The PDK used here is IHP SG13G2 with a modified .lib file: the timing, capacitance and power values were changed, while the .lef, .gds and wire RC files are unchanged. All results below are for the modified .lib, and differ from what the original PDK gives.

$ cat src/rtl/spi_csr_initiator_pkg.sv
// Shared types and constants for the SPI-to-CSR initiator.
package spi_csr_initiator_pkg;

  typedef enum logic [2:0] {
    StIdle,
    StCmd,
    StData,
    StRdAcc,
    StWrAcc
  } state_e;

  // Position of the read/write flag in the command byte (1 = write).
  localparam int unsigned RW_BIT = 7;

  // Metastability flops ahead of any use of an SPI pin.
  localparam int unsigned SYNC_STAGES = 2;

endpackage

$ cat src/rtl/spi_sync_edge.sv
// Synchronises one asynchronous pin into clk_i and flags its edges.
module spi_sync_edge
  import spi_csr_initiator_pkg::*;
#(
  parameter logic RESET_VAL = 1'b0
) (
  input  logic clk_i,
  input  logic rstn_n,
  input  logic d_i,
  output logic level_o,
  output logic rise_o,
  output logic fall_o
);

  logic [SYNC_STAGES-1:0] sync_q;
  logic                   hist_q;

  // Synchroniser chain plus one history flop for edge detection.
  always_ff @(posedge clk_i or negedge rstn_n) begin
    if (!rstn_n) begin
      sync_q <= {SYNC_STAGES{RESET_VAL}};
      hist_q <= RESET_VAL;
    end else begin
      sync_q <= {sync_q[SYNC_STAGES-2:0], d_i};
      hist_q <= sync_q[SYNC_STAGES-1];
    end
  end

  assign level_o = sync_q[SYNC_STAGES-1];
  assign rise_o  = level_o & ~hist_q;
  assign fall_o  = ~level_o & hist_q;

endmodule

$ cat src/rtl/spi_csr_initiator.sv
// SPI mode-0 target that turns host frames into CSR reads/writes, with burst auto-increment.
module spi_csr_initiator
  import spi_csr_initiator_pkg::*;
#(
  parameter int unsigned ADDR_WIDTH    = 7,
  parameter int unsigned DATA_WIDTH    = 8,
  parameter int unsigned ACCESS_CYCLES = 4
) (
  input  logic                  clk_i,
  input  logic                  rstn_n,
  input  logic                  spi_sck_i,
  input  logic                  spi_cs_n_i,
  input  logic                  spi_mosi_i,
  output logic                  spi_miso_o,
  output logic                  spi_miso_oe_o,
  output logic [ADDR_WIDTH-1:0] addr_o,
  output logic [DATA_WIDTH-1:0] write_data_o,
  output logic                  write_en_o,
  output logic                  read_en_o,
  input  logic [DATA_WIDTH-1:0] read_data_i,
  output logic                  busy_o,
  output logic                  frame_err_o
);

  localparam int unsigned CntW = (ACCESS_CYCLES > 1) ? $clog2(ACCESS_CYCLES) : 1;

  logic sck_level_unused, sck_rise, sck_fall;
  logic cs_level, cs_rise, cs_fall;
  logic [SYNC_STAGES-1:0] mosi_q;
  logic mosi;

  spi_sync_edge #(.RESET_VAL(1'b0)) u_sync_sck (
    .clk_i   (clk_i),
    .rstn_n  (rstn_n),
    .d_i     (spi_sck_i),
    .level_o (sck_level_unused),
    .rise_o  (sck_rise),
    .fall_o  (sck_fall)
  );

  spi_sync_edge #(.RESET_VAL(1'b1)) u_sync_cs (
    .clk_i   (clk_i),
    .rstn_n  (rstn_n),
    .d_i     (spi_cs_n_i),
    .level_o (cs_level),
    .rise_o  (cs_rise),
    .fall_o  (cs_fall)
  );

  // MOSI only needs its level; it is aligned with the synchronised SCK level.
  always_ff @(posedge clk_i or negedge rstn_n) begin
    if (!rstn_n) mosi_q <= '0;
    else         mosi_q <= {mosi_q[SYNC_STAGES-2:0], spi_mosi_i};
  end
  assign mosi = mosi_q[SYNC_STAGES-1];

  // SCK activity while deselected is ignored.
  logic sck_rise_en, sck_fall_en;
  assign sck_rise_en = sck_rise & ~cs_level;
  assign sck_fall_en = sck_fall & ~cs_level;

  state_e                state_q, state_d;
  logic [2:0]            bit_cnt_q, bit_cnt_d;
  logic [DATA_WIDTH-1:0] rx_q, rx_d, tx_q, tx_d, wdata_q, wdata_d;
  logic [ADDR_WIDTH-1:0] addr_q, addr_d;
  logic [CntW-1:0]       acc_cnt_q, acc_cnt_d;
  logic                  rw_q, rw_d, abort_q, abort_d, err_q, err_d;
  logic [DATA_WIDTH-1:0] rx_shift;
  logic                  acc_last;

  assign rx_shift = {rx_q[DATA_WIDTH-2:0], mosi};
  assign acc_last = (acc_cnt_q == CntW'(ACCESS_CYCLES - 1));

  // Next-state logic: frame decode, shifting and strobe sequencing.
  always_comb begin
    state_d   = state_q;
    bit_cnt_d = bit_cnt_q;
    rx_d      = rx_q;
    tx_d      = tx_q;
    wdata_d   = wdata_q;
    addr_d    = addr_q;
    acc_cnt_d = acc_cnt_q;
    rw_d      = rw_q;
    abort_d   = abort_q;
    err_d     = 1'b0;
    unique case (state_q)
      StIdle: begin
        if (cs_fall) begin
          bit_cnt_d = 3'd0;
          tx_d      = '0;
          abort_d   = 1'b0;
          state_d   = StCmd;
        end
      end
      StCmd: begin
        if (cs_rise) begin
          err_d   = (bit_cnt_q != 3'd0);
          state_d = StIdle;
        end else if (sck_rise_en) begin
          rx_d      = rx_shift;
          bit_cnt_d = bit_cnt_q + 3'd1;
          if (bit_cnt_q == 3'd7) begin
            addr_d    = rx_shift[ADDR_WIDTH-1:0];
            rw_d      = rx_shift[RW_BIT];
            acc_cnt_d = '0;
            state_d   = rx_shift[RW_BIT] ? StData : StRdAcc;
          end
        end
      end
      StData: begin
        if (cs_rise) begin
          err_d   = (bit_cnt_q != 3'd0);
          state_d = StIdle;
        end else begin
          // The fall right after a byte boundary must not shift: the freshly
          // loaded MSB has not been sampled by the host yet.
          if (sck_fall_en && bit_cnt_q != 3'd0) begin
            tx_d = {tx_q[DATA_WIDTH-2:0], 1'b0};
          end
          if (sck_rise_en) begin
            rx_d      = rx_shift;
            bit_cnt_d = bit_cnt_q + 3'd1;
            if (bit_cnt_q == 3'd7) begin
              acc_cnt_d = '0;
              if (rw_q) begin
                wdata_d = rx_shift;
                state_d = StWrAcc;
              end else begin
                addr_d  = addr_q + ADDR_WIDTH'(1);
                state_d = StRdAcc;
              end
            end
          end
        end
      end
      StRdAcc: begin
        if (cs_rise) abort_d = 1'b1;
        acc_cnt_d = acc_cnt_q + CntW'(1);
        if (acc_last) begin
          tx_d      = read_data_i;
          acc_cnt_d = '0;
          state_d   = (abort_q || cs_rise) ? StIdle : StData;
        end
      end
      StWrAcc: begin
        if (cs_rise) abort_d = 1'b1;
        acc_cnt_d = acc_cnt_q + CntW'(1);
        if (acc_last) begin
          acc_cnt_d = '0;
          if (abort_q || cs_rise) begin
            state_d = StIdle;
          end else begin
            addr_d  = addr_q + ADDR_WIDTH'(1);
            state_d = StData;
          end
        end
      end
      default: state_d = StIdle;
    endcase
  end

  // State and datapath registers.
  always_ff @(posedge clk_i or negedge rstn_n) begin
    if (!rstn_n) begin
      state_q   <= StIdle;
      bit_cnt_q <= '0;
      rx_q      <= '0;
      tx_q      <= '0;
      wdata_q   <= '0;
      addr_q    <= '0;
      acc_cnt_q <= '0;
      rw_q      <= 1'b0;
      abort_q   <= 1'b0;
      err_q     <= 1'b0;
    end else begin
      state_q   <= state_d;
      bit_cnt_q <= bit_cnt_d;
      rx_q      <= rx_d;
      tx_q      <= tx_d;
      wdata_q   <= wdata_d;
      addr_q    <= addr_d;
      acc_cnt_q <= acc_cnt_d;
      rw_q      <= rw_d;
      abort_q   <= abort_d;
      err_q     <= err_d;
    end
  end

  assign addr_o        = addr_q;
  assign write_data_o  = wdata_q;
  assign write_en_o    = (state_q == StWrAcc);
  assign read_en_o     = (state_q == StRdAcc);
  assign busy_o        = (state_q != StIdle);
  assign frame_err_o   = err_q;
  assign spi_miso_oe_o = ~cs_level;
  assign spi_miso_o    = ~cs_level & tx_q[DATA_WIDTH-1];

endmodule

$ cat config.mk
export PLATFORM = ihp-sg13g2
export DESIGN_NAME = spi_csr_initiator
export DESIGN_NICKNAME = d
export VERILOG_FILES = /design/src/rtl/spi_csr_initiator_pkg.sv /design/src/rtl/spi_sync_edge.sv /design/src/rtl/spi_csr_initiator.sv
export SDC_FILE = /design/constraint.sdc
export NUM_CORES = 1
export LEC_CHECK = 0
export BUFFER_PORTS_ARGS = -buffer_cell sg13g2_buf_2
export CORE_MARGIN = 20
export CORE_UTILIZATION = 40
export DETAILED_ROUTE_END_ITERATION = 8
export LIB_FILES = /design/modified/sg13g2_stdcell_typ_1p20V_25C.lib
export PLACE_DENSITY = 0.72
export REMOVE_ABC_BUFFERS = 1
export SLEW_MARGIN = 30
export SYNTH_ARGS = -nofsm -noshare
export SYNTH_HDL_FRONTEND = slang
export SYNTH_HIERARCHICAL = 1
export SYNTH_SLANG_ARGS = --single-unit
export TNS_END_PERCENT = 1
$ cat constraint.sdc
create_clock -name clk_i -period 2.4 [get_ports clk_i]
set_clock_uncertainty 0.15 [all_clocks]
set_input_delay 0 -clock clk_i [delete_from_list [all_inputs] [get_ports clk_i]]
set_output_delay 0 -clock clk_i [all_outputs]
set_load 0.01 [all_outputs]
$ cat ihp-sg13g2_excerpts/config.mk
# Some lines of ihp-sg13g2/config.mk
# The design's config.mk overrides what is set with ?=.
export DONT_USE_CELLS += \
sg13g2_lgcp_1 \
sg13g2_sighold \
sg13g2_slgcp_1 \
sg13g2_dfrbp_2
export IO_PLACER_V ?= Metal2
export IO_PLACER_H ?= Metal3
export CORE_MARGIN ?= 17.5
export PLACE_DENSITY ?= 0.65
export MIN_ROUTING_LAYER    ?= Metal2
export MAX_ROUTING_LAYER    ?= Metal5
$ cat ihp-sg13g2_excerpts/tech.lef
# Some lines of ihp-sg13g2/lef/sg13g2_tech.lef
LAYER Metal2
  TYPE ROUTING ;
  DIRECTION VERTICAL ;
  PITCH 0.48 ;
  WIDTH 0.20 ;
END Metal2
LAYER Metal3
  TYPE ROUTING ;
  DIRECTION HORIZONTAL ;
  PITCH 0.42 ;
  WIDTH 0.20 ;
END Metal3
LAYER Metal4
  TYPE ROUTING ;
  DIRECTION VERTICAL ;
  PITCH 0.48 ;
  WIDTH 0.20 ;
END Metal4
LAYER Metal5
  TYPE ROUTING ;
  DIRECTION HORIZONTAL ;
  PITCH 0.42 ;
  WIDTH 0.20 ;
END Metal5
# Some lines of ihp-sg13g2/lef/sg13g2_stdcell.lef
SITE CoreSite
  CLASS CORE ;
  SIZE 0.48 BY 3.78 ;
END CoreSite
$ cat ihp-sg13g2_excerpts/setRC.tcl
# Some lines of ihp-sg13g2/setRC.tcl
# Resistance in kohm and capacitance in pF, per um of wire. Final timing uses extracted values instead.
set_layer_rc -layer Metal2 -resistance 2.53519E-03 -capacitance 1.69121E-04
set_layer_rc -layer Metal3 -resistance 1.54329E-03 -capacitance 1.82832E-04
set_layer_rc -layer Metal4 -resistance 6.31424E-04 -capacitance 1.66454E-04
set_layer_rc -layer Metal5 -resistance 6.84051E-04 -capacitance 8.57431E-05
set_wire_rc -signal -resistance 2.07259E-03 -capacitance 1.73072E-04
set_wire_rc -clock -resistance 2.48603E-03 -capacitance 1.44812E-04
$ cat ihp-sg13g2_excerpts/modified/cells.lib
/* modified .lib: these are not the original PDK's values */
/* An excerpt, not the whole library; the values are the modified ones that the flow read. It holds,
   for a selection of cell families, the type with the most total area after synthesis of run 1. It
   also covers part of the worst setup path after synthesis of run 1. Some of that path's arcs have
   their delay table, with only the index points near the path's slews and loads. Where several
   tables fit an arc's edges, the slowest sets its delay; tables that set no delay on this path are
   left out. Further tables are examples, with their first few index points only. Everything else is
   left out. */
/* /design/modified/sg13g2_stdcell_typ_1p20V_25C.lib (modified) */
library (sg13g2_stdcell_typ_1p20V_25C) {
  delay_model : table_lookup;
  capacitive_load_unit (1,pf);
  leakage_power_unit : "1pW";
  time_unit : "1ns";
  voltage_unit : "1V";
  input_threshold_pct_fall : 50;
  input_threshold_pct_rise : 50;
  nom_voltage : 1.2;
  output_threshold_pct_fall : 50;
  output_threshold_pct_rise : 50;
  slew_lower_threshold_pct_fall : 20;
  slew_lower_threshold_pct_rise : 20;
  slew_upper_threshold_pct_fall : 80;
  slew_upper_threshold_pct_rise : 80;
  power_lut_template (POWER_7x7ds1) {
    variable_1 : input_transition_time;
    variable_2 : total_output_net_capacitance;
  }
  lu_table_template (TIMING_DELAY_7x7ds1) {
    variable_1 : input_net_transition;
    variable_2 : total_output_net_capacitance;
  }
  power_lut_template (passive_POWER_7x1ds1) {
    variable_1 : input_transition_time;
  }
  cell (sg13g2_a22oi_1) {
    area : 10.8486;
    cell_leakage_power : 119.424;
    pin (Y) {
      direction : "output";
      function : "!((A1*A2)+(B1*B2))";
      timing () {
        related_pin : "A1";
        timing_sense : negative_unate;
        timing_type : combinational;
        cell_rise (TIMING_DELAY_7x7ds1) {
          index_1 ("0.0186, 0.0966, 0.174");
          index_2 ("0.001, 0.0234, 0.039");
          values ( \
            "0.0621866, 0.213382, 0.317102", \
            "0.0943322, 0.251684, 0.355833", \
            "0.113448, 0.283566, 0.388646" \
          );
        }
      }
      internal_power () {
        related_pin : "B2";
        rise_power (POWER_7x7ds1) {
          index_1 ("0.0186, 0.0966, 0.174");
          index_2 ("0.001, 0.0234");
          values ( \
            "0.00267612, 0.00292882", \
            "0.00240226, 0.00269498", \
            "0.00245646, 0.00267491" \
          );
        }
      }
    }
    pin (A1) {
      direction : "input";
      capacitance : 0.00332086;
      rise_capacitance : 0.00329621;
      fall_capacitance : 0.00334552;
    }
    pin (A2) {
      direction : "input";
      capacitance : 0.00331239;
      rise_capacitance : 0.00336735;
      fall_capacitance : 0.00325743;
    }
    pin (B1) {
      direction : "input";
      capacitance : 0.00325052;
      rise_capacitance : 0.0033973;
      fall_capacitance : 0.00310375;
    }
    pin (B2) {
      direction : "input";
      capacitance : 0.00322647;
      rise_capacitance : 0.00329431;
      fall_capacitance : 0.00315864;
    }
  }
  cell (sg13g2_and2_1) {
    area : 9.072;
    cell_leakage_power : 71.5572;
    pin (X) {
      direction : "output";
      function : "(A*B)";
      timing () {
        related_pin : "A";
        timing_sense : positive_unate;
        timing_type : combinational;
        cell_rise (TIMING_DELAY_7x7ds1) {
          index_1 ("0.0186, 0.0966");
          index_2 ("0.001, 0.0234, 0.039");
          values ( \
            "0.0682864, 0.139134, 0.184149", \
            "0.101442, 0.173292, 0.218228" \
          );
        }
      }
    }
    pin (A) {
      direction : "input";
      capacitance : 0.00261884;
      rise_capacitance : 0.0026207;
      fall_capacitance : 0.00261696;
    }
    pin (B) {
      direction : "input";
      capacitance : 0.0026122;
      rise_capacitance : 0.00266718;
      fall_capacitance : 0.00255722;
    }
  }
  cell (sg13g2_buf_16) {
    area : 45.36;
    cell_leakage_power : 942.065;
    pin (X) {
      direction : "output";
      function : "A";
      timing () {
        related_pin : "A";
        timing_sense : positive_unate;
        timing_type : combinational;
        cell_fall (TIMING_DELAY_7x7ds1) {
          index_1 ("0.0186, 0.0966, 0.174");
          index_2 ("0.001, 0.3744");
          values ( \
            "0.0776412, 0.159359", \
            "0.123193, 0.206502", \
            "0.153438, 0.239258" \
          );
        }
      }
    }
    pin (A) {
      direction : "input";
      capacitance : 0.0160269;
      rise_capacitance : 0.0162957;
      fall_capacitance : 0.0157582;
    }
  }
  cell (sg13g2_dfrbpq_1) {
    area : 48.9888;
    cell_leakage_power : 444.149;
    pin (Q) {
      direction : "output";
      function : "IQ";
      timing () {
        related_pin : "CLK";
        timing_sense : non_unate;
        timing_type : rising_edge;
        cell_fall (TIMING_DELAY_7x7ds1) {
          index_1 ("0.0186, 0.0966, 0.174");
          index_2 ("0.001, 0.0234");
          values ( \
            "0.137314, 0.186115", \
            "0.170786, 0.219699", \
            "0.193288, 0.242175" \
          );
        }
      }
    }
    pin (CLK) {
      direction : "input";
      capacitance : 0.00290816;
      rise_capacitance : 0.00311782;
      fall_capacitance : 0.00266357;
      internal_power () {
        rise_power (passive_POWER_7x1ds1) {
          index_1 ("0.0186, 0.0966, 0.174");
          values ( \
            "0.00938978, 0.00906142, 0.00908386" \
          );
        }
      }
    }
    pin (D) {
      direction : "input";
      capacitance : 0.0014906;
      rise_capacitance : 0.00148001;
      fall_capacitance : 0.00150121;
    }
    pin (RESET_B) {
      direction : "input";
      capacitance : 0.00534099;
      rise_capacitance : 0.00535142;
      fall_capacitance : 0.0053323;
    }
    ff (IQ,IQN) {
      clear : "RESET_B'";
      clocked_on : "CLK";
      next_state : "D";
    }
  }
  cell (sg13g2_inv_1) {
    area : 5.4432;
    cell_leakage_power : 42.8422;
    pin (Y) {
      direction : "output";
      function : "!(A)";
      timing () {
        related_pin : "A";
        timing_sense : negative_unate;
        timing_type : combinational;
        cell_rise (TIMING_DELAY_7x7ds1) {
          index_1 ("0.0186, 0.0966, 0.174");
          index_2 ("0.001, 0.0234, 0.039");
          values ( \
            "0.0228268, 0.0942356, 0.142232", \
            "0.0442151, 0.141391, 0.1913", \
            "0.0548998, 0.178743, 0.234473" \
          );
        }
      }
    }
    pin (A) {
      direction : "input";
      capacitance : 0.00312552;
      rise_capacitance : 0.00318193;
      fall_capacitance : 0.00306912;
    }
  }
  cell (sg13g2_mux2_1) {
    area : 18.144;
    cell_leakage_power : 128.096;
    pin (X) {
      direction : "output";
      function : "(!S*A0)+(S*A1)";
      internal_power () {
        related_pin : "S";
        rise_power (POWER_7x7ds1) {
          index_1 ("0.0186, 0.0966, 0.174");
          index_2 ("0.001, 0.0234, 0.039");
          values ( \
            "0.0118906, 0.0123892, 0.0124252", \
            "0.0117709, 0.0122442, 0.0123207", \
            "0.01173, 0.0121106, 0.0121913" \
          );
        }
      }
    }
    pin (A0) {
      direction : "input";
      capacitance : 0.00300299;
      rise_capacitance : 0.00304885;
      fall_capacitance : 0.00295713;
    }
    pin (A1) {
      direction : "input";
      capacitance : 0.00311538;
      rise_capacitance : 0.00316105;
      fall_capacitance : 0.00306971;
    }
    pin (S) {
      direction : "input";
      capacitance : 0.00545433;
      rise_capacitance : 0.00550432;
      fall_capacitance : 0.00540435;
    }
  }
  cell (sg13g2_mux2_2) {
    area : 19.9584;
    pin (X) {
      direction : "output";
      function : "(!S*A0)+(S*A1)";
      timing () {
        related_pin : "S";
        timing_sense : negative_unate;
        timing_type : combinational;
        when : "(A0 * !A1)";
        cell_fall (TIMING_DELAY_7x7ds1) {
          index_1 ("0.3294, 0.6408");
          index_2 ("0.001, 0.0468");
          values ( \
            "0.382615, 0.505243", \
            "0.452384, 0.574782" \
          );
        }
      }
    }
    pin (A0) {
      direction : "input";
      capacitance : 0.00299385;
      rise_capacitance : 0.00303647;
      fall_capacitance : 0.00295121;
    }
    pin (A1) {
      direction : "input";
      capacitance : 0.00310529;
      rise_capacitance : 0.00314807;
      fall_capacitance : 0.00306251;
    }
    pin (S) {
      direction : "input";
      capacitance : 0.00544555;
      rise_capacitance : 0.00549569;
      fall_capacitance : 0.00539541;
    }
  }
  cell (sg13g2_nand3_1) {
    area : 9.072;
    cell_leakage_power : 58.4138;
    pin (Y) {
      direction : "output";
      function : "!(A*B*C)";
      timing () {
        related_pin : "A";
        timing_sense : negative_unate;
        timing_type : combinational;
        cell_rise (TIMING_DELAY_7x7ds1) {
          index_1 ("0.0186, 0.0966, 0.174");
          index_2 ("0.001, 0.0234");
          values ( \
            "0.0238253, 0.0831301", \
            "0.0458436, 0.123102", \
            "0.0567695, 0.154866" \
          );
        }
      }
    }
    pin (A) {
      direction : "input";
      capacitance : 0.00285097;
      rise_capacitance : 0.00288658;
      fall_capacitance : 0.00281536;
    }
    pin (B) {
      direction : "input";
      capacitance : 0.0029794;
      rise_capacitance : 0.00308376;
      fall_capacitance : 0.00287503;
    }
    pin (C) {
      direction : "input";
      capacitance : 0.00294938;
      rise_capacitance : 0.00306925;
      fall_capacitance : 0.00282951;
    }
  }
  cell (sg13g2_nor2_1) {
    area : 7.2576;
    cell_leakage_power : 65.5096;
    pin (Y) {
      direction : "output";
      function : "!(A+B)";
    }
    pin (A) {
      direction : "input";
      capacitance : 0.00340556;
      rise_capacitance : 0.00337364;
      fall_capacitance : 0.00343748;
    }
    pin (B) {
      direction : "input";
      capacitance : 0.00326935;
      rise_capacitance : 0.0033519;
      fall_capacitance : 0.00318678;
    }
  }
  cell (sg13g2_nor4_2) {
    area : 21.7728;
    pin (Y) {
      direction : "output";
      function : "!(A+B+C+D)";
      timing () {
        related_pin : "D";
        timing_sense : negative_unate;
        timing_type : combinational;
        cell_rise (TIMING_DELAY_7x7ds1) {
          index_1 ("0.0186, 0.0966");
          index_2 ("0.001, 0.0468");
          values ( \
            "0.0622659, 0.339914", \
            "0.0865372, 0.365531" \
          );
        }
      }
    }
    pin (A) {
      direction : "input";
      capacitance : 0.00644995;
      rise_capacitance : 0.00637543;
      fall_capacitance : 0.00652445;
    }
    pin (B) {
      direction : "input";
      capacitance : 0.00640322;
      rise_capacitance : 0.00638379;
      fall_capacitance : 0.00642264;
    }
    pin (C) {
      direction : "input";
      capacitance : 0.00635271;
      rise_capacitance : 0.00638417;
      fall_capacitance : 0.00632125;
    }
    pin (D) {
      direction : "input";
      capacitance : 0.00619805;
      rise_capacitance : 0.00640492;
      fall_capacitance : 0.00599117;
    }
  }
  cell (sg13g2_o21ai_1) {
    area : 9.072;
    cell_leakage_power : 56.988;
    pin (Y) {
      direction : "output";
      function : "!((A1+A2)*B1)";
      timing () {
        related_pin : "A1";
        timing_sense : negative_unate;
        timing_type : combinational;
        cell_rise (TIMING_DELAY_7x7ds1) {
          index_1 ("0.0186, 0.0966");
          index_2 ("0.001, 0.0234, 0.039");
          values ( \
            "0.0608258, 0.203501, 0.301195", \
            "0.086767, 0.232989, 0.330942" \
          );
        }
      }
    }
    pin (A1) {
      direction : "input";
      capacitance : 0.00364127;
      rise_capacitance : 0.00374131;
      fall_capacitance : 0.00354123;
    }
    pin (A2) {
      direction : "input";
      capacitance : 0.00360785;
      rise_capacitance : 0.00380974;
      fall_capacitance : 0.00340595;
    }
    pin (B1) {
      direction : "input";
      capacitance : 0.0034664;
      rise_capacitance : 0.00356359;
      fall_capacitance : 0.00336921;
    }
  }
  cell (sg13g2_or2_1) {
    area : 9.072;
    cell_leakage_power : 56.2985;
    pin (X) {
      direction : "output";
      function : "(A+B)";
      timing () {
        related_pin : "B";
        timing_sense : positive_unate;
        timing_type : combinational;
        cell_fall (TIMING_DELAY_7x7ds1) {
          index_1 ("0.0186, 0.0966, 0.174");
          index_2 ("0.001, 0.0234");
          values ( \
            "0.139346, 0.244288", \
            "0.191123, 0.297466", \
            "0.227845, 0.336642" \
          );
        }
      }
    }
    pin (A) {
      direction : "input";
      capacitance : 0.00241938;
      rise_capacitance : 0.00241011;
      fall_capacitance : 0.00242863;
    }
    pin (B) {
      direction : "input";
      capacitance : 0.00225118;
      rise_capacitance : 0.00230198;
      fall_capacitance : 0.00220036;
    }
  }
  cell (sg13g2_xnor2_1) {
    area : 14.5152;
    cell_leakage_power : 87.6452;
    pin (Y) {
      direction : "output";
      function : "!(A^B)";
      timing () {
        related_pin : "A";
        timing_sense : non_unate;
        timing_type : combinational;
        cell_rise (TIMING_DELAY_7x7ds1) {
          index_1 ("0.0186, 0.0966, 0.174");
          index_2 ("0.001, 0.0234, 0.039");
          values ( \
            "0.0473246, 0.162181, 0.240422", \
            "0.0712859, 0.190167, 0.268725", \
            "0.0861711, 0.214339, 0.293575" \
          );
        }
      }
    }
    pin (A) {
      direction : "input";
      capacitance : 0.00640884;
      rise_capacitance : 0.00644668;
      fall_capacitance : 0.006371;
    }
    pin (B) {
      direction : "input";
      capacitance : 0.00580067;
      rise_capacitance : 0.00582496;
      fall_capacitance : 0.00577639;
    }
  }
}
The following results are with the modified .lib, not the original.
; Word level (Yosys, flattened, before mapping)
; Index checks and enable logic that the tools add are counted.
; W data, S select, Z words.
[word_totals]
rom_bits = 0
in_bits = 13
latch_bits = 0
register_bits = 49
output_inout_bits = 21
ram_bits = 0
n_memories = 0
wordCells = 119
[classes]
n_bitwise = 12
shift = 0
div = 0
add_sub_neg = 3
reduce_logical = 21
n_eq_ne = 27
mux = 41
n_mul = 0
n_lt_le_gt_ge = 0
[op_table]
columns = operator, count
row1 = $mux W7, 9
row2 = $mux W3, 12
row3 = $mux W8, 4
row4 = $pmux W8 S3, 1
row5 = $ne A2 B2 Y1 const B, 11
row6 = $pmux W7 S3, 1
row7 = $ne A2 B1 Y1 const B, 6
row8 = $ne A3 B3 Y1 const B, 4
row9 = $pmux W3 S4, 1
row10 = $reduce_and A4 Y1, 3
row11 = $reduce_bool A3 Y1, 4
row12 = $mux W2, 5
row13 = $reduce_and A10 Y1, 1
row14 = $reduce_and A5 Y1, 2
row15 = $add A7 B1 Y7 const B, 1
row16 = $and A1 B1 Y1, 7
row17 = $eq A3 B2 Y1 const B, 2
row18 = $eq A3 B3 Y1 const B, 2
row19 = $pmux W3 S2, 1
row20 = $reduce_and A3 Y1, 2
row21 = $reduce_and A6 Y1, 1
row22 = $reduce_bool A2 Y1, 3
row23 = $mux W1, 5
row24 = $not A1 Y1, 5
row25 = other kinds (10), 11

; Longest topological paths before layout
; Gate-level depths: netlist of run 1.
[logic_depth]
word_depth = 7
mapped_depth = 9

; By module
; The synthesis of run 1 kept the hierarchy.
[modules_own_cells]
columns = module, seq_area_each_um2, instances, cells_each, area_each_um2
row1 = spi_csr_initiator, 2106.5, 1, 225, 4036.4
row2 = spi_sync_edge at u_sync_cs, 147.0, 1, 7, 183.3
row3 = spi_sync_edge at u_sync_sck, 147.0, 1, 5, 165.1

; Worst setup path before layout of run 1
; Ideal clock, no wire load.
[synth_path]
path_type = register to register
startpoint = register u_sync_cs.hist_q
endpoint = register rx_q[0]
n_path_buf = 1
period_less_slack_ps = 1543
setup_ps = 117
t_arrival_ps = 1276
path_slack_ps = 857
stages_incl_launch_ff = 6
required_ps = 2133
cell_sequence = dfrbpq_1 -> nor2b_2 -> buf_16 -> or2_1 -> nor4_2 -> mux2_2
[synth_between]
elab_chain_cells = 4
[synth_lines]
columns = item, line_no
row1 = from (decl), spi_sync_edge.sv:16  ; logic hist_q;
row2 = from (signal assigned), spi_sync_edge.sv:25  ; hist_q <= sync_q[SYNC_STAGES-1];
row3 = $not A1 Y1, spi_sync_edge.sv:30  ; assign rise_o = level_o & ~hist_q;
row4 = $and A1 B1 Y1, spi_sync_edge.sv:30
row5 = net cs_rise, spi_csr_initiator.sv:28  ; logic cs_level, cs_rise, cs_fall;
row6 = $not A1 Y1 (no line), --
row7 = $reduce_and A3 Y1 (no line), --
row8 = to (signal assigned), spi_csr_initiator.sv:178  ; rx_q <= rx_d;
row9 = to (decl), spi_csr_initiator.sv:64  ; logic [DATA_WIDTH-1:0] rx_q, rx_d, tx_q, tx_d, wdata_q, wdata_d;
; The timed path passes the listed nets, and every way through them passes these cells.
; A chain may end at the register's enable or synchronous reset.

; Worst setup path after layout of run 1
[layout_path]
startpoint = register state_q[1]
endpoint = register addr_q[6], in the netlist addr_o[6]
[layout_between]
elab_chain_cells = 3
elab_cells_between_ends = 15
classes_between = eq/ne: 12 / mux: 1 / reduce/logical: 2
[layout_lines]
columns = item, line_no
row1 = from (decl), spi_csr_initiator.sv:62  ; state_e state_q, state_d;
row2 = from (signal assigned), spi_csr_initiator.sv:165  ; state_q <= StIdle;
row3 = from (signal assigned), spi_csr_initiator.sv:176  ; state_q <= state_d;
row4 = $eq A3 B2 Y1 (tied with other cells), spi_csr_initiator.sv:86  ; unique case (state_q)
row5 = $ne A2 B2 Y1 (no line) (tied with other cells), --
row6 = $reduce_and A10 Y1 (no line), --
row7 = to (signal assigned), spi_csr_initiator.sv:181  ; addr_q <= addr_d;
row8 = to (decl), spi_csr_initiator.sv:65  ; logic [ADDR_WIDTH-1:0] addr_q, addr_d;
; Parallel ways exist; a longest one is shown, timed or not.

; The excerpt's cells in the synthesized netlist of run 1
[synth_cell_usage]
columns = cell_type, count, area_um2
row1 = dfrbpq_1, 49, 2400.5
row2 = mux2_1, 13, 235.9
row3 = a22oi_1, 16, 173.6
row4 = o21ai_1, 19, 172.4
row5 = nor2_1, 20, 145.2
row6 = mux2_2, 7, 139.7
row7 = buf_16, 2, 90.7
row8 = nand3_1, 10, 90.7
row9 = inv_1, 15, 81.6
row10 = and2_1, 7, 63.5
row11 = or2_1, 4, 36.3
row12 = nor4_2, 1, 21.8
row13 = xnor2_1, 1, 14.5
row14 = other types (20), 73, 718.5
row15 = total, 237, 4384.8

; Worst setup path after synthesis of run 1, arc by arc
; Ideal clock, no wire load.
[synth_path_start]
path_type = register to register
launch_clock_arrival_ns = 0.0000
[synth_arcs]
columns = cell_type, arc, edges, input_slew_ns, fanout, load_pF, cell_delay_ns, t_out_ns
row1 = dfrbpq_1, CLK to Q, rise to fall, 0.0000, 2, 0.0091, 0.1470, 0.1470
row2 = nor2b_2, B_N to Y, fall to fall, 0.0336, 1, 0.0158, 0.0965, 0.2435
row3 = buf_16, A to X, fall to fall, 0.0422, 10, 0.0308, 0.0980, 0.3415
row4 = or2_1, B to X, fall to fall, 0.0277, 2, 0.0091, 0.1832, 0.5247
row5 = nor4_2, D to Y, fall to rise, 0.0740, 9, 0.0446, 0.3450, 0.8697
row6 = mux2_2, S to X, rise to fall, 0.4277, 1, 0.0015, 0.4060, 1.2757
[synth_capture]
t_arrival_ns = 1.2757
required_ns = 2.1326
path_slack_ns = 0.8569

The following results are with the modified .lib, not the original.
==> summary.md, run 1 <==
The repair_antennas step left the layout with diodes totalling 0. The starting density of the core was 0.428. STA classifies the critical path startpoint as a flop. The analysis attributes to cell leakage a power of 317 nW.

By area the synthesized netlist is led by sg13g2_dfrbpq_1 55%, sg13g2_mux2_1 5.4%, sg13g2_a22oi_1 4.0%. The post-synthesis sequential area ratio is 0.547, and the total power density per cell area is 492 nW/um^2. Entering global routing, the biggest net connects 9 pins.

The setup path with the least slack is of type reg2reg. The count of non-filler cells in the finished layout is 307, and the signal arrival time at the worst endpoint is 2030 ps. The HPWL after detailed placement is 5550 um. TritonCTS created 9 clock buffers. The clock passes through at most 2 buffers. The highest attainable clock frequency came out at 503 MHz.

The floorplan step defined a die boundary enclosing 20900 sq um. The flow ran to the end, and the final reports show no timing, DRC or antenna violations. At the pin with the least slew margin, the transition time is 475 ps.

The tools report the via count of the first global-routing pass as 1968. Root buffer cell: sg13g2_buf_4. The layout overhead on the synthesized area works out to 14.5%.

The run gives 0.490 as the post-route core utilization. For the max-slew violation count, the log shows 0. The portion of netlist area occupied by mux cells is 0.0857, and the count of port buffers added during placement is 33. The initialized floorplan defines 26 standard-cell rows.

The height of the die was 145 um; the total via count in the routed design was 1930. For the final routed database, the setup TNS stands at 0 ps. The logs give 0 for the aggregate global routing overflow and 4390 sq um for the total standard cell area after synthesis. Simple-gate share of the synthesized area: 0.166. IR analysis of the VDD net gives a maximum drop of 3130 uV. Cell taking the most area after synthesis: sg13g2_dfrbpq_1.

For this design, the sink count on the clock tree is 49. The global router's overall resource usage was 0.0498. The compound-cell area share of the yosys netlist was 0.134. The via density per instance was 6.29; the final period demand of the worst path was 1990 ps. The core region is 10200 sq um. The final-report hold violation count is 0. For this run, the leading register cell type out of synthesis is sg13g2_dfrbpq_1. For this run, the detailed router's first-pass iteration total came to 4. For this floorplan the total number of well-tap instances is 0. The class of the tightest hold or removal check is reg2reg. Counting distinct cell types in the post-synthesis netlist gives 33. The initial antenna violation count was 0. The xor and xnor area share after synthesis was 0.00662. The required time at the endpoint of the critical path is 2440 ps, and the fraction of layout instances using a drive strength above 1 is 0.182. The share of the synthesized area in the top cell type works out to 0.547. TritonCTS built the clock tree. Along the worst path, the maximum fanout reaches 7.

34 I/O pins were placed. The run gives 0 as the post-cts resize count. The mean cell area of the mapped netlist works out to 18.5 sq um. For the headroom to the max-slew limit, the log shows 0.811. After the first detailed-routing iteration, the DRC count stood at 101. The logs give 5 for the number of warnings reported in the yosys synthesis log and 315 for the number of nets in the finished design. In the synthesized netlist, the number of instances is 237.

Overall routed net length: 7460 um. The H-tree was split into 3 levels. After clock tree synthesis, the clock-pin slew on the worst setup and hold paths is 70 ps. The clock insertion delay at the later pin of the skew report is 310 ps. The share of the clock period used by the worst path after layout was 0.828; the number of synthesized register bits was 49. For this run, design rule violations remaining after detail routing come to 0. The logs give 0 for the count of final setup violators and 0.525 for the weighted congestion at the end of routability-driven global placement. The average detailed-routed wire length per instance was 24.3 um. The critical path endpoint category was a flop. The tool flagged a number of max-cap violations equal to 0. The tools report the number of antenna-violating nets in the routed design as 0. After detailed placement, the design holds a cell count of 279.

The combinational family with the most area after synthesis is simple AND/OR/NAND/NOR gates. For the number of max-fanout violations in the final report, the log shows 0. The die is 145 um wide. Setup repair after global routing left no endpoint under its margin.

The first global-routing pass estimated 11900 um of wire.
[area by class of cell]
cell class / instances / area, sq um
clock inverters: 7 / 38.1
fillers: 587 / 5220
multi-input cells: 161 / 1720
flip-flops and latches: 49 / 2400
inverters: 15 / 81.6
clock buffers: 9 / 131
repair buffers: 66 / 651
[Yosys cell counts, drive strengths merged, types with 5 or more instances]
library cell	n
a22oi	16
buf	12
inv	15
dfrbpq	49
nand2	12
nand3	10
mux2	20
and2	7
a21oi	17
o21ai	19
nand2b	5
nor2	21
nor2b	10
[final timing paths]
kind	start	endpoint	slack, ps	depth (start not counted)
min	u_sync_cs/sync_q[0]$_DFF_PN1_	u_sync_cs/sync_q[1]$_DFF_PN1_	20	0
max	state_q[1]$_DFFE_PN0P_	addr_o[6]$_DFFE_PN0P_	410	7
max in group asynchronous	rstn_n	u_sync_cs/hist_q$_DFF_PN1_	1140	4
max reg2reg	state_q[1]$_DFFE_PN0P_	addr_o[6]$_DFFE_PN0P_	410	7
min in group asynchronous	rstn_n	tx_q[0]$_DFFE_PN0P_	250	2
min reg2reg	u_sync_cs/sync_q[0]$_DFF_PN1_	u_sync_cs/sync_q[1]$_DFF_PN1_	20	0
[where the power goes]
group | switching [mW] | internal, mW
registers | 0.125 | 1.19
logic | 0.413 | 0.373
clock network | 0.191 | 0.175
[what timing repair did]
action / 4_1_cts / 5_1_grt
endpoints found under the hold margin: 20 / 0
hold buffers: 12 / 0
setup buffers: 0 / 0
[stage by stage]
stage / power, mW / setup slack, ps / cell area [sq um] / hold WS, ps
3_5_place_dp: 2.10 / 489 / 4660 / -49.1
2_1_floorplan: 1.84 / 328 / 4200 / -121
6_report: 2.47 / 413 / 5020 / 17.3
4_1_cts: 2.48 / 464 / 5020 / 16.0
5_1_grt: 2.61 / 299 / 5020 / 13.0
3_3_place_gp: 2.08 / 513 / 4660 / -47.7
[cell usage in the layout (no fill, tap or decap)]
master                 n
sg13g2_dlygate4sd3_1  12
sg13g2_xor2_1          1
sg13g2_inv_1          22
sg13g2_nor3_1          1
sg13g2_or2_1           4
sg13g2_mux2_1         13
sg13g2_nor2_2          1
sg13g2_dfrbpq_1       49
sg13g2_nand4_1         4
sg13g2_o21ai_1        19
sg13g2_nor4_2          1
sg13g2_nor4_1          1
sg13g2_nand3_1        10
sg13g2_mux2_2          7
sg13g2_nor2_1         20
sg13g2_buf_1          19
sg13g2_or3_1           1
sg13g2_nor2b_1         8
sg13g2_nand2b_1        5
sg13g2_and4_1          1
sg13g2_buf_2          35
sg13g2_a21oi_2         1
sg13g2_a221oi_1        2
sg13g2_nand3b_1        1
sg13g2_a22oi_1        16
sg13g2_a21o_1          4
sg13g2_xnor2_1         1
sg13g2_and3_1          2
sg13g2_and2_1          7
sg13g2_buf_4           9
sg13g2_nor2b_2         2
sg13g2_a21oi_1        16
sg13g2_nand2_1        12
[logic make-up (layout without fill, tap and decap cells)]
logic type / after synthesis / count (layout)
simple gates: 81 / 81
compound gates: 58 / 58
buf+inv: 27 / 97
flops: 49 / 49
xor+xnor: 2 / 2
mux: 20 / 20
[state kept, by name, indices dropped and copies added (netlist names), 2 cells and up]
name and flops:
tx_q 8, write_data_o 8, addr_o 7, rx_q 7, bit_cnt_q 3, state_q 3, acc_cnt_q 2, mosi_q 2
u_sync_cs/sync_q 2, u_sync_sck/sync_q 2
[per-layer routing]
layer   wire [um]  track usage  up-vias  share of wire
Metal1          -            -     1004              -
Metal5          0            0        -              0
Metal4        199      0.00131        0          0.027
Metal3       3420       0.0828       44           0.46
Metal2       3840        0.120      882           0.51
[critical path: stages (launching register included)]
cell	delay [ps]
sg13g2_dfrbpq_1	240
sg13g2_buf_1	200
sg13g2_xnor2_1	210
sg13g2_nor2_1	140
sg13g2_a221oi_1	450
sg13g2_buf_1	290
sg13g2_a21oi_1	110
sg13g2_a21oi_1	90
Note: power is estimated with default switching activity, not from simulation.
==> inputs of run 2 (changes only) <==
ABC_AREA = 1   (was not set)
PLACE_DENSITY = 0.74   (was 0.72)
clock period = 1.79 ns   (was 2.4 ns; I/O delays follow)
The following results are with the modified .lib, not the original.
==> run 2 against run 1 <==
Design area is 2.0% higher. Via count is 2.2% higher. Final cell count is 17% higher. Critical path type unchanged. Critical endpoint is now addr_o[0]$_DFFE_PN0P_. Largest cell class unchanged. Largest power group unchanged. Highest routed layer unchanged.
==> summary.md, run 2 <==
The x dimension of the die is 145 um (+0.27%). Global router's overall resource usage: 0.0501 (+0.000283). In the layout the commonest cells are 81 x sg13g2_nand2_1, 49 x sg13g2_dfrbpq_1, 41 x sg13g2_inv_1, 34 x sg13g2_o21ai_1, 34 x sg13g2_buf_2.

For the H-tree depth reported by CTS, the log shows 3 (unchanged). The most frequent cell after synthesis was sg13g2_nand2_1. Number of cells after detailed placement: 332 (+19%). The largest voltage drop on the vdd net was 5670 uV (+81%); the number of clock sinks was 49 (unchanged). Sorting the synthesized cells by area gives the leading types as sg13g2_dfrbpq_1 54%, sg13g2_nand2_1 13%, sg13g2_o21ai_1 7.0%. The post-route core utilization was 0.479 (-0.0110).

The height of the die was 145 um (+0.27%); the max-slew violation count was 0 (unchanged). Largest net degree at the start of global routing: 9 (unchanged). The tools report the minimum setup slack after placement as 280 ps (-209 ps).

The weighted congestion at the end of routability-driven global placement came out at 0.502 (-4.4%). The total power density per cell area was 611 nW/um^2 (+24%); the post-synthesis cell type count was 25 (-24%). The tools report the number of nets in the finished design as 368 (+17%). The flop-to-flop setup slack is 250 ps (-160 ps), and the transition at the pin with the smallest max-transition slack is 286 ps (-188 ps). The number of cells traversed by the worst register-to-register path was 8 (+1); the post-synthesis sequential area ratio was 0.543 (-0.00408). From synthesis to final layout, the design area changed by 15.9%.

The number of warnings reported in the yosys synthesis log was 5 (unchanged); the total standard cell area after synthesis was 4420 sq um (+0.74%). The fraction of layout instances using a drive strength above 1 is 0.172 (-0.0102), and the maximum fanout along the worst path is 8 (+1). Cell count after synthesis: 288 (+22%). Setup repair after global routing left no endpoint under its margin.

Antenna diode count: 0 (unchanged). The tools report the starting density of the core as 0.414 (-0.0147). The number of setup buffers added after CTS came out at 0 (unchanged).

In this run the clock root is driven by a sg13g2_buf_4. The worst setup path is of the reg2reg kind. The total via count in the routed design is 1972 (+2.2%). The longest individual stage delay on the worst path was 230 ps (-220 ps).

For the post-DP HPWL, the log shows 5750 um (+3.6%). The mean cell area of the mapped netlist was 15.3 sq um (-17%); the share of the synthesized area in the top cell type was 0.543 (-0.00408). For the setup TNS after final layout, the log shows 0 ps (unchanged).

The run finished with clean final reports. The main flop type after synthesis is sg13g2_dfrbpq_1. The clock-pin slew on the worst setup and hold paths was 60 ps (about the same); the average detailed-routed wire length per instance was 20.3 um (-16%).

The run gives 0 (unchanged) as the final-report hold violation count. TritonCTS built the clock tree. The full die area was 21100 sq um (+0.54%).

The number of iterations in the first detailed-routing pass is 4 (unchanged). sg13g2_dfrbpq_1 takes more of the synthesized area than any other cell. The buffer depth of the longest clock path is 2 (unchanged), and the number of max-fanout violations in the final report is 0 (unchanged). The critical path endpoint category is a flop. The via density per instance works out to 5.48 (-13%). The number of antenna-violating nets in the routed design is 0 (unchanged). The count of port buffers added during placement was 33 (unchanged); the count of non-filler cells in the finished layout was 360 (+17%). The tools report the DRC violations left as 0 (unchanged).

The library cell used most frequently in the layout, excluding fill and tap cells, is sg13g2_nand2_1. The static power due to leakage was 330 nW (+4.4%); the DRC marker count from the first detailed-route iteration was 76 (-25%). The depth of the critical timing path with buffers and inverters included works out to 8 (+1). The final period demand of the worst path was 1540 ps (-450 ps); the required time at the endpoint of the critical path was 1820 ps (-620 ps). Buffers plus inverters on the worst setup path: 2 (unchanged). The first-pass GRT wire length is 12100 um (+1.8%), and the final worst hold slack is 28.1 ps (+10.8 ps).

The run gives 0 (unchanged) as the number of violations of the max-capacitance limit. Headroom to the max-slew limit: 0.886 (+0.0752). The number of buffers added to fix hold violations after cts was 12 (unchanged); the number of synthesized register bits was 49 (unchanged). The signal on the critical path passes through buf_1 -> nor2_2 -> nand2_2 -> nand2_1 -> nand2_1 -> nand3_1 -> buf_1 -> o21ai_1. The tools report the signal arrival time at the worst endpoint as 1570 ps (-460 ps). The count of final setup violators is 0 (unchanged), and the area of the core is 10700 sq um (+4.3%).

The highest attainable clock frequency is 650 MHz (+29%), and the via count of the first global-routing pass is 2055 (+4.4%). The count of inserted tapcells was 0 (unchanged). The share of the clock period used by the worst path after layout is 0.859 (+0.0308). The depth of the worst hold-timing path came out at 0 (unchanged).

Row count: 27 (+3.8%). In this run the worst hold path is classified as reg2reg. Overall routed net length: 7300 um (-2.1%). The total power after layout is 3.13 mW (+27%), and the total CTS buffers is 9 (unchanged). The clock insertion delay at the later pin of the skew report is 300 ps (about the same), and the I/O pin count is 34 (unchanged). For the aggregate global routing overflow, the log shows 0 (unchanged). The category of cells accounting for the largest share of critical-path delay is simple AND/OR/NAND/NOR gates.

The run gives 5120 sq um (+2.0%) as the finished layout cell area. In the synthesized netlist, the cells that appear most often are 81 x sg13g2_nand2_1, 49 x sg13g2_dfrbpq_1, 34 x sg13g2_inv_1, 34 x sg13g2_o21ai_1, 16 x sg13g2_nand3_1. For this design, the slowest cell found on the critical path is sg13g2_buf_1. The run gives 0 (unchanged) as the initial antenna violation count. The logs give 253 ps (-160 ps) for the slack of the critical path and 0 (unchanged) for the post-cts resize count. The worst setup path is launched from a flop.

The tools report the cell area after placement as 4760 sq um (+2.1%).
## run 2: layout make-up
type / instances / area [sq um]
Clock buffer: 9 / 131
Sequential cell: 49 / 2400
Fill cell: 652 / 5560
Clock inverter: 7 / 38.1
Multi-Input combinational cell: 194 / 1700
Timing Repair Buffer: 62 / 621
Inverter: 39 / 229
## run 2: worst paths after layout
check / start / end
max reg2reg: state_q[0]$_DFFE_PN0P_ / addr_o[0]$_DFFE_PN0P_
min: mosi_q[0]$_DFF_PN0_ / mosi_q[1]$_DFF_PN0_
max in group asynchronous: rstn_n / tx_q[0]$_DFFE_PN0P_
min reg2reg: mosi_q[0]$_DFF_PN0_ / mosi_q[1]$_DFF_PN0_
max: state_q[0]$_DFFE_PN0P_ / addr_o[0]$_DFFE_PN0P_
min in group asynchronous: rstn_n / addr_o[2]$_DFFE_PN0P_
## run 2: cells by family after synthesis
logic type      share of synthesized area
simple gates                        0.276
flops                               0.543
compound gates                     0.0956
buf+inv                            0.0715
xor+xnor                           0.0131
## run 2: where the power goes
part | total [mW] | switching, mW | internal [mW]
sequential | 1.70 | 0.141 | 1.56
combinational | 0.948 | 0.575 | 0.373
clock | 0.479 | 0.244 | 0.235
total | 3.13 | 0.960 | 2.17
## run 2: per-layer routing
| metal | GRT usage | up-vias | wire (um) |
|---|---|---|---|
| Metal4 | 0 | 0 | 116 |
| Metal5 | 0 | - | 0 |
| Metal1 | - | 1102 | - |
| Metal2 | 0.129 | 843 | 4090 |
| Metal3 | 0.0778 | 27 | 3090 |
==> inputs of run 3 (changes only) <==
CTS_BUF_LIST = sg13g2_buf_8   (was not set)
TNS_END_PERCENT = 10   (was 1)
The following results are with the modified .lib, not the original.
==> run 3 against run 2 <==
Clock power up 51%. Register-to-register slack is essentially flat. Maximum frequency about the same. Global-route usage unchanged. First-iteration DRC count rose by 9.2%. Die area unchanged. Utilization grew 0.76 points. Worst hold slack got worse by 5.3 ps. Final cell count unchanged. Sequential power about the same. Combinational power about the same. Routed wire length up 0.63%. Largest cell class unchanged. Highest routed layer unchanged.
==> summary.md, run 3 (same netlist as run 2, synthesis figures left out) <==
The run finished with clean final reports. The required time at the endpoint of the critical path came out at 1740 ps (-80 ps). The transition at the pin with the smallest max-transition slack is 297 ps (+10.9 ps). Number of filler instances in the final layout: 646 (-0.92%). Leaving out fill and tap cells, the most frequent cell in the layout is sg13g2_nand2_1. The starting density of the core is 0.414 (unchanged), and the clock-pin slew on the worst setup and hold paths is 40 ps (-20 ps).

The aggregate global routing overflow is 0 (unchanged). The height of the die came out at 145 um (unchanged). The tools report the headroom to the max-slew limit as 0.882 (-0.00436). The logs give 0 (unchanged) for the initial antenna violation count and 22.9 ps (-5.28 ps) for the final worst hold slack.

The tools report the Metal3 layer wire length in the routed design as 3080 um (-0.26%). By startpoint and endpoint, the worst setup path is classified as reg2reg. The fraction of layout instances using a drive strength above 1 was 0.172 (unchanged). The logs give 0 (unchanged) for the DRC violations left and 0 (unchanged) for the number of max-fanout violations in the final report. The tools report the largest net degree at the start of global routing as 9 (unchanged). The max-slew violation count was 0 (unchanged). The static power due to leakage was 328 nW (-0.79%); the buffer depth of the longest clock path was 2 (unchanged).

The post-DP HPWL was 5750 um (unchanged); the number of nets in the finished design was 368 (unchanged). Setup repair after global routing left no endpoint under its margin. The maximum fanout along the worst path was 8 (unchanged); the post-cts resize count was 0 (unchanged). The count of final setup violators is 0 (unchanged). The tools report the final-report hold violation count as 0 (unchanged). The worst setup path is captured at a flop. The tools report the wire length on Metal4 as 130 um (+12%). The run gives 49 (unchanged) as the number of clock sinks. For the largest voltage drop on the vdd net, the log shows 5740 uV (+1.3%). For the post-route core utilization, the log shows 0.487 (+0.00765). The count of port buffers added during placement was 33 (unchanged). The via density per instance was 5.49 (+0.25%); the row count was 27 (unchanged). The tools report the total routed wire length on the Metal2 layer as 4130 um (+0.95%). The DRC marker count from the first detailed-route iteration is 83 (+9.2%), and the clock insertion delay at the later pin of the skew report is 220 ps (-80 ps). H-tree depth reported by CTS: 3 (unchanged). The top cell types in the final layout, fill and taps aside, are 81 x sg13g2_nand2_1, 49 x sg13g2_dfrbpq_1, 41 x sg13g2_inv_1, 34 x sg13g2_o21ai_1, 34 x sg13g2_buf_2. For the global router's overall resource usage, the log shows 0.0501 (unchanged). The tree is rooted in a sg13g2_buf_8.

The number of setup buffers added after CTS is 0 (unchanged), and the share of the clock period used by the worst path after layout is 0.858 (about the same). The tools report the count of inserted tapcells as 0 (unchanged). The startpoint class of the critical path was a flop.

For the number of violations of the max-capacitance limit, the log shows 0 (unchanged). The overall routed net length is 7350 um (+0.63%), and the total CTS buffers is 9 (unchanged). The full die area is 21100 sq um (unchanged), and the total power density per cell area is 651 nW/um^2 (+6.4%). For the signal arrival time at the worst endpoint, the log shows 1480 ps (-90 ps).

TritonCTS built the clock tree. Class of the tightest hold or removal check: reg2reg. For the setup TNS after final layout, the log shows 0 ps (unchanged). The run gives 12 (unchanged) as the number of buffers added to fix hold violations after cts. The area of the core was 10700 sq um (unchanged); the I/O pin count was 34 (unchanged). The antenna diode count is 0 (unchanged), and the weighted congestion at the end of routability-driven global placement is 0.502 (unchanged). The highest attainable clock frequency was 651 MHz (about the same); the number of iterations in the first detailed-routing pass was 4 (unchanged). The final period demand of the worst path is 1540 ps (-1.19 ps).

For the total via count in the routed design, the log shows 1977 (+0.25%). The number of antenna-violating nets in the routed design is 0 (unchanged). The average detailed-routed wire length per instance is 20.4 um (+0.63%), and the via count of the first global-routing pass is 2047 (-0.39%).

The x dimension of the die is 145 um (unchanged), and the layout overhead on the synthesized area is 17.7%. For the first-pass GRT wire length, the log shows 12100 um (+0.65%).
-- run 3: path summary, 6_finish.rpt --
kind / slack [ps] / depth (start not counted) / start / end
worst max-delay path: 250 / 8 / state_q[0]$_DFFE_PN0P_ / addr_o[0]$_DFFE_PN0P_
worst min-delay path: 20 / 0 / mosi_q[0]$_DFF_PN0_ / mosi_q[1]$_DFF_PN0_
worst max register to register: 250 / 8 / state_q[0]$_DFFE_PN0P_ / addr_o[0]$_DFFE_PN0P_
worst min register to register: 20 / 0 / mosi_q[0]$_DFF_PN0_ / mosi_q[1]$_DFF_PN0_
max in group asynchronous: 610 / 4 / rstn_n / state_q[1]$_DFFE_PN0P_
min in group asynchronous: 300 / 2 / rstn_n / addr_o[2]$_DFFE_PN0P_
-- run 3: worst max-delay path: stages (launching register included) --
cell             delay, ps
sg13g2_dfrbpq_1        210
sg13g2_buf_1           180
sg13g2_nor2_2           60
sg13g2_nand2_2          60
sg13g2_nand2_1         150
sg13g2_nand2_1          60
sg13g2_nand3_1         190
sg13g2_buf_1           230
sg13g2_o21ai_1         120
-- run 3: report_power, final --
group / total [mW] / switching (mW) / internal [mW]
Clock: 0.723 / 0.269 / 0.454
Combinational: 0.950 / 0.577 / 0.373
Sequential: 1.71 / 0.141 / 1.57
-- run 3: metal layers --
metal | track usage | up-vias | part of all wire
Metal4 | 0 | 0 | 0.018
Metal5 | 0 | - | 0
Metal1 | - | 1106 | -
Metal2 | 0.131 | 839 | 0.56
Metal3 | 0.0759 | 32 | 0.42
-- run 3: per-stage QoR --
| stage | power [mW] | std cells | instance area (sq um) | setup WS [ps] |
|---|---|---|---|---|
| 5_1_grt | 3.58 | 360 | 5200 | 130 |
| 3_3_place_gp | 2.63 | 332 | 4760 | 368 |
| 3_5_place_dp | 2.66 | 332 | 4760 | 280 |
| 6_report | 3.38 | 360 | 5200 | 254 |
| 4_1_cts | 3.41 | 360 | 5200 | 264 |
| 2_1_floorplan | 2.34 | 282 | 4330 | 493 |
-- run 3: layout make-up --
class                           instances  area, sq um  share of cell area
Sequential cell                        49         2400               0.461
Multi-Input combinational cell        194         1700               0.327
Timing Repair Buffer                   62          621               0.119
Inverter                               39          229              0.0439
Clock buffer                            9          212              0.0408
Clock inverter                          7         38.1             0.00732
